## config.mk

```make
export PLATFORM = asap7
export DESIGN_NAME = stream_check_harness
export DESIGN_NICKNAME = d
export VERILOG_FILES = /design/src/rtl/stream_check_harness.sv
export SDC_FILE = /design/constraint.sdc
export NUM_CORES = 1
export LEC_CHECK = 0
export ABC_AREA = 1
export BUFFER_PORTS_ARGS = -buffer_cell BUFx2_ASAP7_75t_R
export CORE_UTILIZATION = 42
export CORNER = TC
export DETAILED_ROUTE_END_ITERATION = 8
export PLACE_DENSITY = 0.7
export SLEW_MARGIN = 20
export SYNTH_ARGS = -nofsm -noshare
export SYNTH_HDL_FRONTEND = slang
export SYNTH_SLANG_ARGS = --single-unit
```

## constraint.sdc

```tcl
# times in ps, capacitances in fF
create_clock -name clk -period 910 [get_ports clk]
set_clock_uncertainty 20 [all_clocks]
set_input_delay 45.5 -clock clk [delete_from_list [all_inputs] [get_ports clk]]
set_output_delay 45.5 -clock clk [all_outputs]
set_load 2 [all_outputs]
```

## src/rtl/stream_check_harness.sv

```systemverilog
// Plays a preloaded stimulus vector into a stream DUT and checks the DUT's
// output stream in order against a preloaded expected vector.
//
// state   | meaning
// --------+--------------------------------------------------------------
// S_IDLE  | no run since reset; waiting for start
// S_DRIVE | presenting stim[0..len-1] one beat per cycle, monitor active
// S_WAIT  | stimulus finished; monitor active, idle timer running
// S_DONE  | run finished; status held until next accepted start or rst

module stream_check_harness #(
    parameter int DATA_W  = 8,
    parameter int DEPTH   = 64,
    parameter int TIMEOUT = 256,
    parameter int AW      = $clog2(DEPTH),
    parameter int LW      = AW + 1
) (
    input  logic              clk,
    input  logic              rst,
    input  logic              cfg_we,
    input  logic              cfg_sel,
    input  logic [AW-1:0]     cfg_addr,
    input  logic [DATA_W-1:0] cfg_wdata,
    input  logic [LW-1:0]     len,
    input  logic              start,
    output logic [DATA_W-1:0] drv_data,
    output logic              drv_valid,
    input  logic [DATA_W-1:0] mon_data,
    input  logic              mon_valid,
    output logic              busy,
    output logic              done,
    output logic              pass,
    output logic [LW-1:0]     err_cnt,
    output logic [AW-1:0]     first_err,
    output logic              timeout,
    output logic              overflow,
    output logic              len_err
);

    localparam int TW = $clog2(TIMEOUT + 1);

    typedef enum logic [1:0] {S_IDLE, S_DRIVE, S_WAIT, S_DONE} state_t;

    state_t            state, state_nxt;
    logic [DATA_W-1:0] stim_mem [DEPTH];
    logic [DATA_W-1:0] exp_mem  [DEPTH];

    logic [LW-1:0]     len_q, len_q_nxt;
    logic [LW-1:0]     tx_idx, tx_nxt;
    logic [LW-1:0]     rx_idx, rx_nxt;
    logic [LW-1:0]     err_cnt_nxt;
    logic [AW-1:0]     first_err_nxt;
    logic [TW-1:0]     idle_cnt, idle_nxt;
    logic [DATA_W-1:0] drv_data_nxt;
    logic              drv_valid_nxt, pass_nxt, timeout_nxt, overflow_nxt, len_err_nxt;

    // Vector memories are frozen while a run is using them.
    always_ff @(posedge clk) begin
        if (cfg_we && !busy) begin
            if (cfg_sel)
                exp_mem[cfg_addr] <= cfg_wdata;
            else
                stim_mem[cfg_addr] <= cfg_wdata;
        end
    end

    assign busy = (state == S_DRIVE) || (state == S_WAIT);
    assign done = (state == S_DONE);

    always_comb begin
        state_nxt     = state;
        len_q_nxt     = len_q;
        tx_nxt        = tx_idx;
        rx_nxt        = rx_idx;
        err_cnt_nxt   = err_cnt;
        first_err_nxt = first_err;
        idle_nxt      = idle_cnt;
        drv_data_nxt  = drv_data;
        drv_valid_nxt = drv_valid;
        pass_nxt      = pass;
        timeout_nxt   = timeout;
        overflow_nxt  = overflow;
        len_err_nxt   = len_err;

        if (busy && mon_valid) begin
            if (rx_idx == len_q) begin
                overflow_nxt = 1'b1;
            end else begin
                if (mon_data != exp_mem[rx_idx[AW-1:0]]) begin
                    err_cnt_nxt = err_cnt + 1'b1;
                    if (err_cnt == '0)
                        first_err_nxt = rx_idx[AW-1:0];
                end
                rx_nxt = rx_idx + 1'b1;
            end
        end

        case (state)
            S_IDLE, S_DONE: begin
                if (start) begin
                    tx_nxt        = '0;
                    rx_nxt        = '0;
                    err_cnt_nxt   = '0;
                    first_err_nxt = '0;
                    idle_nxt      = '0;
                    timeout_nxt   = 1'b0;
                    overflow_nxt  = 1'b0;
                    len_err_nxt   = 1'b0;
                    pass_nxt      = 1'b0;
                    if (len == '0) begin
                        len_q_nxt = '0;
                        pass_nxt  = 1'b1;
                        state_nxt = S_DONE;
                    end else if (len > LW'(DEPTH)) begin
                        len_err_nxt = 1'b1;
                        state_nxt   = S_DONE;
                    end else begin
                        len_q_nxt     = len;
                        tx_nxt        = LW'(1);
                        drv_valid_nxt = 1'b1;
                        drv_data_nxt  = stim_mem[0];
                        state_nxt     = S_DRIVE;
                    end
                end
            end
            S_DRIVE: begin
                idle_nxt = '0;
                if (tx_idx == len_q) begin
                    drv_valid_nxt = 1'b0;
                    drv_data_nxt  = '0;
                    state_nxt     = S_WAIT;
                end else begin
                    drv_data_nxt = stim_mem[tx_idx[AW-1:0]];
                    tx_nxt       = tx_idx + 1'b1;
                end
            end
            S_WAIT: begin
                if (rx_nxt == len_q) begin
                    state_nxt = S_DONE;
                end else if (mon_valid) begin
                    idle_nxt = '0;
                end else if (idle_cnt == TW'(TIMEOUT)) begin
                    timeout_nxt = 1'b1;
                    state_nxt   = S_DONE;
                end else begin
                    idle_nxt = idle_cnt + 1'b1;
                end
                if (state_nxt == S_DONE)
                    pass_nxt = (err_cnt_nxt == '0) && !timeout_nxt && !overflow_nxt
                               && (rx_nxt == len_q);
            end
            default: state_nxt = S_IDLE;
        endcase
    end

    always_ff @(posedge clk) begin
        if (rst) begin
            state     <= S_IDLE;
            len_q     <= '0;
            tx_idx    <= '0;
            rx_idx    <= '0;
            err_cnt   <= '0;
            first_err <= '0;
            idle_cnt  <= '0;
            drv_data  <= '0;
            drv_valid <= 1'b0;
            pass      <= 1'b0;
            timeout   <= 1'b0;
            overflow  <= 1'b0;
            len_err   <= 1'b0;
        end else begin
            state     <= state_nxt;
            len_q     <= len_q_nxt;
            tx_idx    <= tx_nxt;
            rx_idx    <= rx_nxt;
            err_cnt   <= err_cnt_nxt;
            first_err <= first_err_nxt;
            idle_cnt  <= idle_nxt;
            drv_data  <= drv_data_nxt;
            drv_valid <= drv_valid_nxt;
            pass      <= pass_nxt;
            timeout   <= timeout_nxt;
            overflow  <= overflow_nxt;
            len_err   <= len_err_nxt;
        end
    end

endmodule

```

==> results by group, run 1 <==
Status
  • Status: completed

Die
  • Die Ht: 46.5 microns
  • Die area: 2160 sq um
  • # IOs: 63
  • Core area: 1970 sq um
  • Starting Density: 42.2%
  • Die X-Extent: 46.5 microns
  • FP Rows: 164

Timing
  • RSZ-0062 raised after global routing: no
  • Final WS setup: 189 ps
  • Normalized max-slew margin: 15.0%
  • Final Max Slew Viols: 0
  • Final Hold Viols: 0
  • Fin crit period: 721 ps
  • Setup TNS Final: 0 ps
  • Setup violators final: 0
  • Slew @ Worst Pin: 272 ps
  • Fmax: 1390 MHz
  • Fin crit share: 79.2%

Yosys
  • Commonest cells in the synthesized netlist: 1088 x DFFHQNx1, 972 x NOR2x1, 930 x NAND2x1
  • Cell variety after synth: 40
  • Top cell type's share of synthesized area: 38.2%
  • Most used DFF post-synth: DFFHQNx1
  • #FFs+latches synth: 1088
  • Post-synth top area cell: DFFHQNx1
  • Cell Area, Synth: 831 sq um
  • Async SR Flop Fraction: 0%
  • Post-synthesis sequential area ratio: 38.2%
  • Net Count, Synth: 6875
  • Syn Area/Cell: 0.121 sq um
  • Cells after Synth: 6840
  • Area contributors post-synth: DFFHQNx1 38%, NOR2x1 10%, NAND2x1 9.8%, AO21x1 9.3%, OA21x2 9.2%
  • Most common cell in the netlist: DFFHQNx1
  • YS warnings: 1

GRT
  • First-pass GRT wire length: 29700 microns
  • Largest net degree at the start of global routing: 111
  • All-Layer GR Usage: 11.0%
  • Number of global-route vias before repair: 49.1k
  • Grt total ovfl: 0

Power and ir drop
  • Final Power: 3770 uW
  • Leak pwr: 0.857 uW
  • Max IR drop VDD: 2.65 mV
  • P per Cell Area: 4400 nW/um^2

Routing
  • Detail Route Antenna Nets: 0
  • DR vias/cell: 8.10
  • Pre-antenna DRT Iters: 4
  • Drt total wl: 20400 microns
  • DRC violations left: 0
  • Via count: 57.0k
  • Iteration-0 DRC Markers: 1055
  • Drt wl/cell: 2.90 microns

Critical path
  • Critical path data arrival time: 795 ps
  • Critical-path maximum fanout: 42
  • Startpoint Class: register
  • CP Data Required Time: 984 ps
  • Crit. End Element: register
  • R2r setup slk: 189 ps
  • Setup CP Type: reg2reg

CTS
  • Later-pin clock latency in the skew report: 102 ps
  • Clk sinks: 1088
  • CTS tree: built
  • Root Driver: BUFx16f
  • Clk slew on worst S/H paths: 17 ps
  • H-tree levels: 2
  • Clock buffer depth: 3
  • Post-CTS Resized: 0
  • CTS Buf Count: 57

Finish
  • Layout Cells excl Fill: 7036
  • Nets@finish: 6612
  • Area delta synth->final: 2.95%
  • Fraction of layout cells with a size suffix above 1: 18.3%
  • Final Core Density: 43.5%
  • Fillers: 9337
  • # diodes: 0

Place
  • IO Port Bufs: 62
  • RD Place Congestion: 0.596
  • Placed cell count: 6872
  • HPWL after DPL: 12800 microns
  • Post-place setup slack: 197 ps

Worst hold path
  • Worst min-delay path class: in2reg

Flow run
  • Max-cap violations: 0
==> final timing paths <==
| kind | startpoint | to | cells after the start |
|---|---|---|---|
| setup / recovery | rx_idx[1] | first_err[2] | 16 |
| hold / removal | mon_valid | idle_cnt[1] | 7 |
| setup reg to reg | rx_idx[1] | first_err[2] | 16 |
| hold reg to reg | idle_cnt[1] | idle_cnt[1] | 1 |
==> per-stage QoR <==
stage / hold WS, ps / cell area (sq um)
after floorplan: 34.5 / 831
after global placement: 36.4 / 814
after detailed placement: 37.8 / 815
after CTS: 0.339 / 851
after global routing: 11.5 / 856
final: 13.0 / 856
==> cell type report <==
| cell class | count | area [sq um] | area share, % |
|---|---|---|---|
| Clock buffer | 95 | 30.7 | 3.59 |
| Tap cell | 411 | 12.0 | 1.40 |
| Clock inverter | 12 | 1.98 | 0.232 |
| Inverter | 700 | 31.3 | 3.66 |
| Sequential cell | 1088 | 317 | 37.1 |
| Timing Repair Buffer | 185 | 21.0 | 2.46 |
| Multi-Input combinational cell | 4545 | 441 | 51.6 |
==> metal layers <==
layer	vias to the layer above	global-route usage, %	wire length, microns
M7	-	0	0
M6	0	0	6
M5	3	1.58	413
M4	221	2.05	2060
M3	3191	22.8	9960
M2	32076	26.8	7950
M1	21533	-	-
==> report_power, final <==
group	total [uW]	switching, uW	internal (uW)
Clock	1270	520	752
Sequential	1700	77.9	1620
Combinational	800	430	370
Total	3770	1030	2740
==> critical path, stage by stage, from the launching register on <==
cell,delay (ps)
DFFHQNx3,116
BUFx6f,51
BUFx24,60
AOI211x1,50
NOR2x1,26
OAI21x1,29
NAND2x1,16
NAND2x1,15
AOI21x1,21
OAI21x1,22
NAND2x1,13
NAND2x1,19
NOR2x2,27
AOI21x1,27
AND4x2,65
AOI21x1,17
OA21x2,27
==> registers in the layout, indices dropped and copies added (netlist names), 2 cells and up, named ones only <==
name and count:
first_err 6, rx_idx 7, idle_cnt 9, len_q 7
state 2, stim_mem 512, err_cnt 7, exp_mem 512
tx_idx 7, drv_data 8
==> cells by family (layout without fill, tap and decap cells) <==
family | Yosys count | in the layout | share of synthesized area [%]
compound gates | 2368 | 2368 | 29.0
xor+xnor | 31 | 31 | 0.598
buf+inv | 1207 | 992 | 8.75
flops | 1088 | 1088 | 38.2
simple gates | 2146 | 2146 | 23.5
==> timing repair <==
item,4_1_cts,5_1_grt
hold buffers,44,1
setup endpoints to repair,0,0
hold endpoints to repair,100,5
setup buffers,0,0
==> cell usage in the layout, fill, tap and decap left out, drive strengths merged, types with 3 or more instances in the layout <==
cell | synthesis | final
AND5 | 3 | 3
AND3 | 57 | 57
AO21 | 884 | 884
NOR2 | 978 | 978
OAI21 | 430 | 430
AOI21 | 199 | 199
AND2 | 38 | 38
OR3 | 46 | 46
INV | 700 | 709
NAND3 | 84 | 84
XOR2 | 19 | 19
OA21 | 751 | 751
AOI211 | 27 | 27
DFFHQN | 1088 | 1088
NAND2 | 932 | 932
XNOR2 | 12 | 12
OA211 | 59 | 59
AO32 | 17 | 17
BUF | 507 | 280
CKINVDC | 0 | 3
Note: power is estimated with default switching activity, not from simulation.
==> run 2, diff against run 1 <==
- ABC_AREA: 1 -> 0
- PLACE_DENSITY: 0.7 -> 0.72
- clock period: 910 -> 600 ps (I/O delays scaled with it)
==> run 2 against run 1 <==
Net effect: via count decreased by 14%; combinational power grew 100%; sequential share of layout area is 4.5 points higher; area after synthesis shrank 11%; register-to-register slack got worse by 180 ps; largest power group unchanged; first-iteration DRC count up 14%.
==> results by group, run 2 <==
Yosys
  • Top cell type's share of synthesized area: 42.8%
  • Compound-Gate Fraction of Synth Area: 24.3%
  • Commonest cells in the synthesized netlist: 1195 x AO21x1, 1088 x DFFHQNx1, 1050 x NOR2x1
  • Post-synth top area cell: DFFHQNx1
  • Syn Area/Cell: 0.127 sq um
  • Cell variety after synth: 46
  • Async SR Flop Fraction: 0%
  • Most common cell in the netlist: AO21x1
  • YS warnings: 1
  • Net Count, Synth: 5862
  • Adder-cell area share of the yosys netlist: 0.0354%
  • Cell Area, Synth: 741 sq um
  • Largest family of logic cells by synthesized area: simple AND/OR/NAND/NOR gates
  • Area contributors post-synth: DFFHQNx1 43%, AO21x1 14%, NOR2x1 12%, OA211x2 5.2%, NAND2x1 5.2%
  • Post-synthesis xor/xnor area fraction: 1.00%
  • Post-synthesis sequential area ratio: 42.8%
  • Most used DFF post-synth: DFFHQNx1
  • Simple-gate portion of the synthesized area: 24.9%
  • Cells after Synth: 5827
  • #FFs+latches synth: 1088

Timing
  • Final Max Slew Viols: 0
  • Setup TNS Final: 0 ps
  • Fin crit period: 595 ps
  • Final WS setup: 4.78 ps
  • Final Hold Viols: 0
  • Normalized max-slew margin: 21.6%
  • Min Hold Slack: 7.21 ps
  • RSZ-0062 raised after global routing: no
  • Fin crit share: 99.2%
  • Setup violators final: 0
  • Slew @ Worst Pin: 251 ps
  • Fmax: 1680 MHz

Power and ir drop
  • Max IR drop VDD: 3.51 mV
  • Leak pwr: 0.706 uW
  • P per Cell Area: 8160 nW/um^2

Routing
  • Drt total wl: 16200 microns
  • WL M4: 1590 microns
  • DRC violations left: 0
  • WL M3: 7760 microns
  • Detail Route Antenna Nets: 0
  • DR vias/cell: 8.08
  • Pre-antenna DRT Iters: 4
  • M2 WL: 6550 microns
  • Iteration-0 DRC Markers: 1198
  • Via count: 49.2k
  • Drt wl/cell: 2.67 microns

CTS
  • CTS tree: built
  • CTS Buf Count: 55
  • Clk sinks: 1088
  • Clk slew on worst S/H paths: 20 ps
  • Root Driver: BUFx8
  • Later-pin clock latency in the skew report: 114 ps
  • Clock buffer depth: 3
  • H-tree levels: 2

Place
  • RD Place Congestion: 0.608
  • Placed cell count: 5891
  • Post-place setup slack: 18.4 ps
  • IO Port Bufs: 62
  • HPWL after DPL: 10200 microns

Critical path
  • Critical path data arrival time: 670 ps
  • Crit. End Element: register
  • Critical-path maximum fanout: 53
  • CP Data Required Time: 675 ps
  • Setup CP Type: reg2reg
  • Startpoint Class: register

Worst hold path
  • Worst min-delay path class: in2reg

Finish
  • Final Core Density: 43.4%
  • Nets@finish: 5687
  • Commonest non-fill, non-tap cells in the layout: 1195 x AO21x1, 1083 x DFFHQNx1, 1050 x NOR2x1, 439 x NAND2x1, 332 x OA211x2
  • Leading cell type in the layout, fill and taps excluded: AO21x1
  • Area delta synth->final: 2.92%
  • Fraction of layout cells with a size suffix above 1: 21.1%
  • Top flop regs: exp_mem: 512 flops, stim_mem: 512 flops, idle_cnt: 9 flops
  • # diodes: 0
  • Layout Cells excl Fill: 6082

GRT
  • Largest net degree at the start of global routing: 88
  • All-Layer GR Usage: 9.70%
  • Number of global-route vias before repair: 42.8k
  • First-pass GRT wire length: 24300 microns
  • Grt total ovfl: 0

Die
  • Die Ht: 44.0 microns
  • Die X-Extent: 44.0 microns
  • FP Rows: 155
  • Starting Density: 42.2%
  • # IOs: 63
  • Die area: 1940 sq um
  • Core area: 1760 sq um

Flow run
  • Max-cap violations: 0

Status
  • Status: completed
run 2: metal layers:
metal / global-route usage, % / vias to the layer above / part of all wire [%]
M1: - / 19058 / -
M2: 24.4 / 27198 / 40
M3: 19.5 / 2702 / 48
M4: 1.75 / 205 / 9.8
M5: 1.55 / 2 / 2.1
M6: 0 / 2 / 0
M7: 0.0313 / - / 0.037
run 2: worst paths after layout:
| path | from | end | slack [ps] | cells after the start |
|---|---|---|---|---|
| worst max-delay path | rx_idx[0] | err_cnt[6] | 5 | 15 |
| worst min-delay path | cfg_wdata[1] | stim_mem[59][1] | 7 | 6 |
| worst max register to register | rx_idx[0] | err_cnt[6] | 5 | 15 |
| worst min register to register | timeout | timeout | 39 | 1 |
run 2: cell type report:
cell class | count | area [sq um]
timing repair buffer | 248 | 23.5
multi-input combinational | 3938 | 372
timing repair inverter | 1 | 0.0875
clock buffer | 85 | 21.7
inverter | 320 | 14.3
fill | 8086 | 994
tap | 388 | 11.3
sequential | 1088 | 317
clock inverter | 14 | 1.53
run 2: power by group:
part / total, uW / leakage [uW] / internal [uW] / switching [uW]
combinational: 1600 / 0.433 / 901 / 697
sequential: 3100 / 0.238 / 2800 / 301
clock: 1520 / 0.0350 / 764 / 753
run 2: repair_timing:
action / CTS / global route
endpoints found under the hold margin: 503 / 31
endpoints found under the setup margin: 0 / 9
hold buffers: 85 / 1
gates resized for setup: 0 / 3
setup buffers: 0 / 3
run 2: logic make-up after synthesis:
group	Yosys count
simple gates	2091
compound gates	1799
buf+inv	801
fa+ha+maj	2
flops	1088
xor+xnor	46
run 2: through the flow:
step	total power, uW	cell area (sq um)
after detailed placement	4750	732
final	6220	762
after floorplan	4570	741
after global placement	4730	732
after global routing	6370	762
after CTS	6220	761
run 2: worst max-delay path: stages (launching register included):
cell and delay [ps]:
DFFHQNx3 87, BUFx12f 32, BUFx10 31, OR2x2 42, OAI21x1 9, AO222x2 31, AOI211x1 14, OR5x1 57
OA31x2 34, XNOR2x2 29, OR4x1 25, OAI21x1 17, BUFx6f 22, OR4x2 50, XNOR2x2 31, AND2x2 19
==> run 3, diff against run 2 <==
- CORE_UTILIZATION: 42 -> 45
- PLACE_DENSITY: 0.72 -> 0.76
==> run 3 against run 2 <==
Net effect: non-clock buffer count shrank 5; setup slack lost 1.1 ps; die area shrank 6.4%; core utilization grew 3.4 points; largest cell class unchanged; largest power group unchanged.
==> results by group, run 3 (synthesized netlist as in run 2, its figures left out) <==
Timing
  • Fin crit period: 596 ps
  • Slew @ Worst Pin: 240 ps
  • Normalized max-slew margin: 25.1%
  • Fin crit share: 99.4%
  • Fmax: 1680 MHz
  • Setup violators final: 0
  • Min Hold Slack: 3.42 ps
  • Setup TNS Final: 0 ps
  • Final Hold Viols: 0
  • Final WS setup: 3.63 ps
  • RSZ-0062 raised after global routing: no
  • Final Max Slew Viols: 0

CTS
  • Root Driver: BUFx8
  • Clk slew on worst S/H paths: 18 ps
  • CTS Buf Count: 55
  • CTS tree: built
  • Clk sinks: 1088
  • Later-pin clock latency in the skew report: 115 ps
  • Clock buffer depth: 3
  • H-tree levels: 2

Critical path
  • CP Data Required Time: 680 ps
  • Critical-path maximum fanout: 43
  • Startpoint Class: register
  • CP Buf/Inv Count: 3
  • Critical path data arrival time: 676 ps
  • CP peak stage delay: 86 ps
  • CP Cell Sequence: BUFx12f > BUFx6f > OR2x2 > OAI21x1 > AO222x2 > AOI211x1 > OR5x1 > OA31x2 > XNOR2x2 > OR4x1 > BUFx2 > OAI21x1 > OR4x2 > XNOR2x2 > AND2x2
  • Cell family with most CP delay: simple AND/OR/NAND/NOR gates
  • Setup CP Type: reg2reg
  • R2r setup slk: 4 ps
  • Crit. End Element: register
  • Worst-path cell with the longest stage delay: DFFHQNx3

Status
  • Status: completed

Finish
  • Top flop regs: exp_mem: 512 flops, stim_mem: 512 flops, idle_cnt: 9 flops
  • Commonest non-fill, non-tap cells in the layout: 1195 x AO21x1, 1083 x DFFHQNx1, 1050 x NOR2x1, 439 x NAND2x1, 332 x OA211x2
  • Register Area: 317 sq um
  • Fraction of layout cells with a size suffix above 1: 21.1%
  • Leading cell type in the layout, fill and taps excluded: AO21x1
  • Nets@finish: 5682
  • Fin area: 762 sq um
  • Multi-input logic area: 372 sq um
  • Area delta synth->final: 2.93%
  • Fillers: 7413
  • # diodes: 0

Flow run
  • Max-cap violations: 0

Die
  • Die area: 1810 sq um
  • Die X-Extent: 42.6 microns
  • # IOs: 63
  • Die Ht: 42.6 microns
  • Core area: 1630 sq um
  • FP Rows: 149
  • Starting Density: 45.5%

Routing
  • Via count: 49.0k
  • Pre-antenna DRT Iters: 4
  • Drt wl/cell: 2.62 microns
  • DR vias/cell: 8.09
  • Iteration-0 DRC Markers: 1304
  • DRC violations left: 0
  • Detail Route Antenna Nets: 0
  • Drt total wl: 15900 microns

Place
  • IO Port Bufs: 62
  • Post-place setup slack: 22.0 ps
  • HPWL after DPL: 9990 microns
  • RD Place Congestion: 0.589
  • Placed cell area: 730 sq um

GRT
  • Largest net degree at the start of global routing: 97
  • First-pass GRT wire length: 23900 microns
  • Grt total ovfl: 0
  • Number of global-route vias before repair: 42.7k
  • All-Layer GR Usage: 10.2%

Power and ir drop
  • Max IR drop VDD: 3.55 mV
  • P per Cell Area: 8200 nW/um^2
  • Leak pwr: 0.706 uW

Worst hold path
  • Worst min-delay path class: in2reg
run 3: cell count changes in the layout (fill, tap and decap cells not counted), moves of 4 or more:
cell and delta:
BUFx24 +5, BUFx4f -4, INVx3 +8, BUFx3 -10
BUFx2 +8, BUFx10 -5
run 3: repair_timing:
action	4_1_cts	5_1_grt
setup endpoints to repair	0	5
gates resized for setup	0	3
endpoints found under the hold margin	447	26
setup buffers	0	1
hold buffers	89	5
run 3: routing by layer:
metal	track usage, %	vias to the layer above	routed length, microns
M1	-	19050	-
M2	25.5	26853	6250
M3	20.6	2905	7570
M4	1.97	236	1690
M5	1.67	2	362
M6	0	0	3
M7	0	-	0
run 3: final cells by class:
| type | count | area share, % |
|---|---|---|
| well taps | 373 | 1.43 |
| flip-flops and latches | 1088 | 41.6 |
| repair buffers | 243 | 3.05 |
| inverters | 320 | 1.87 |
| clock inverters | 18 | 0.229 |
| repair inverters | 1 | 0.0115 |
| clock buffers | 84 | 2.93 |
| multi-input cells | 3938 | 48.8 |
run 3: path summary, 6_finish.rpt:
path	cells after the start	end	from
worst max-delay path	15	err_cnt[6]	rx_idx[0]
worst min-delay path	5	stim_mem[45][5]	cfg_wdata[5]
worst max register to register	15	err_cnt[6]	rx_idx[0]
worst min register to register	1	timeout	timeout
run 3: power breakdown:
group,internal [uW],switching [uW]
Combinational,901,691
Sequential,2800,303
Clock,796,755
run 3: worst min-delay path: stages:
cell    delay [ps]
BUFx2           15
BUFx2           18
BUFx3           21
BUFx6f          27
AO21x1          38
run 3: stage by stage:
step,cells,utilization [%],power [uW]
2_1_floorplan,5827,-,4570
3_3_place_gp,5864,44.8,4720
3_5_place_dp,5864,44.8,4740
4_1_cts,6055,46.7,6240
5_1_grt,6065,46.8,6400
6_report,6065,46.8,6250
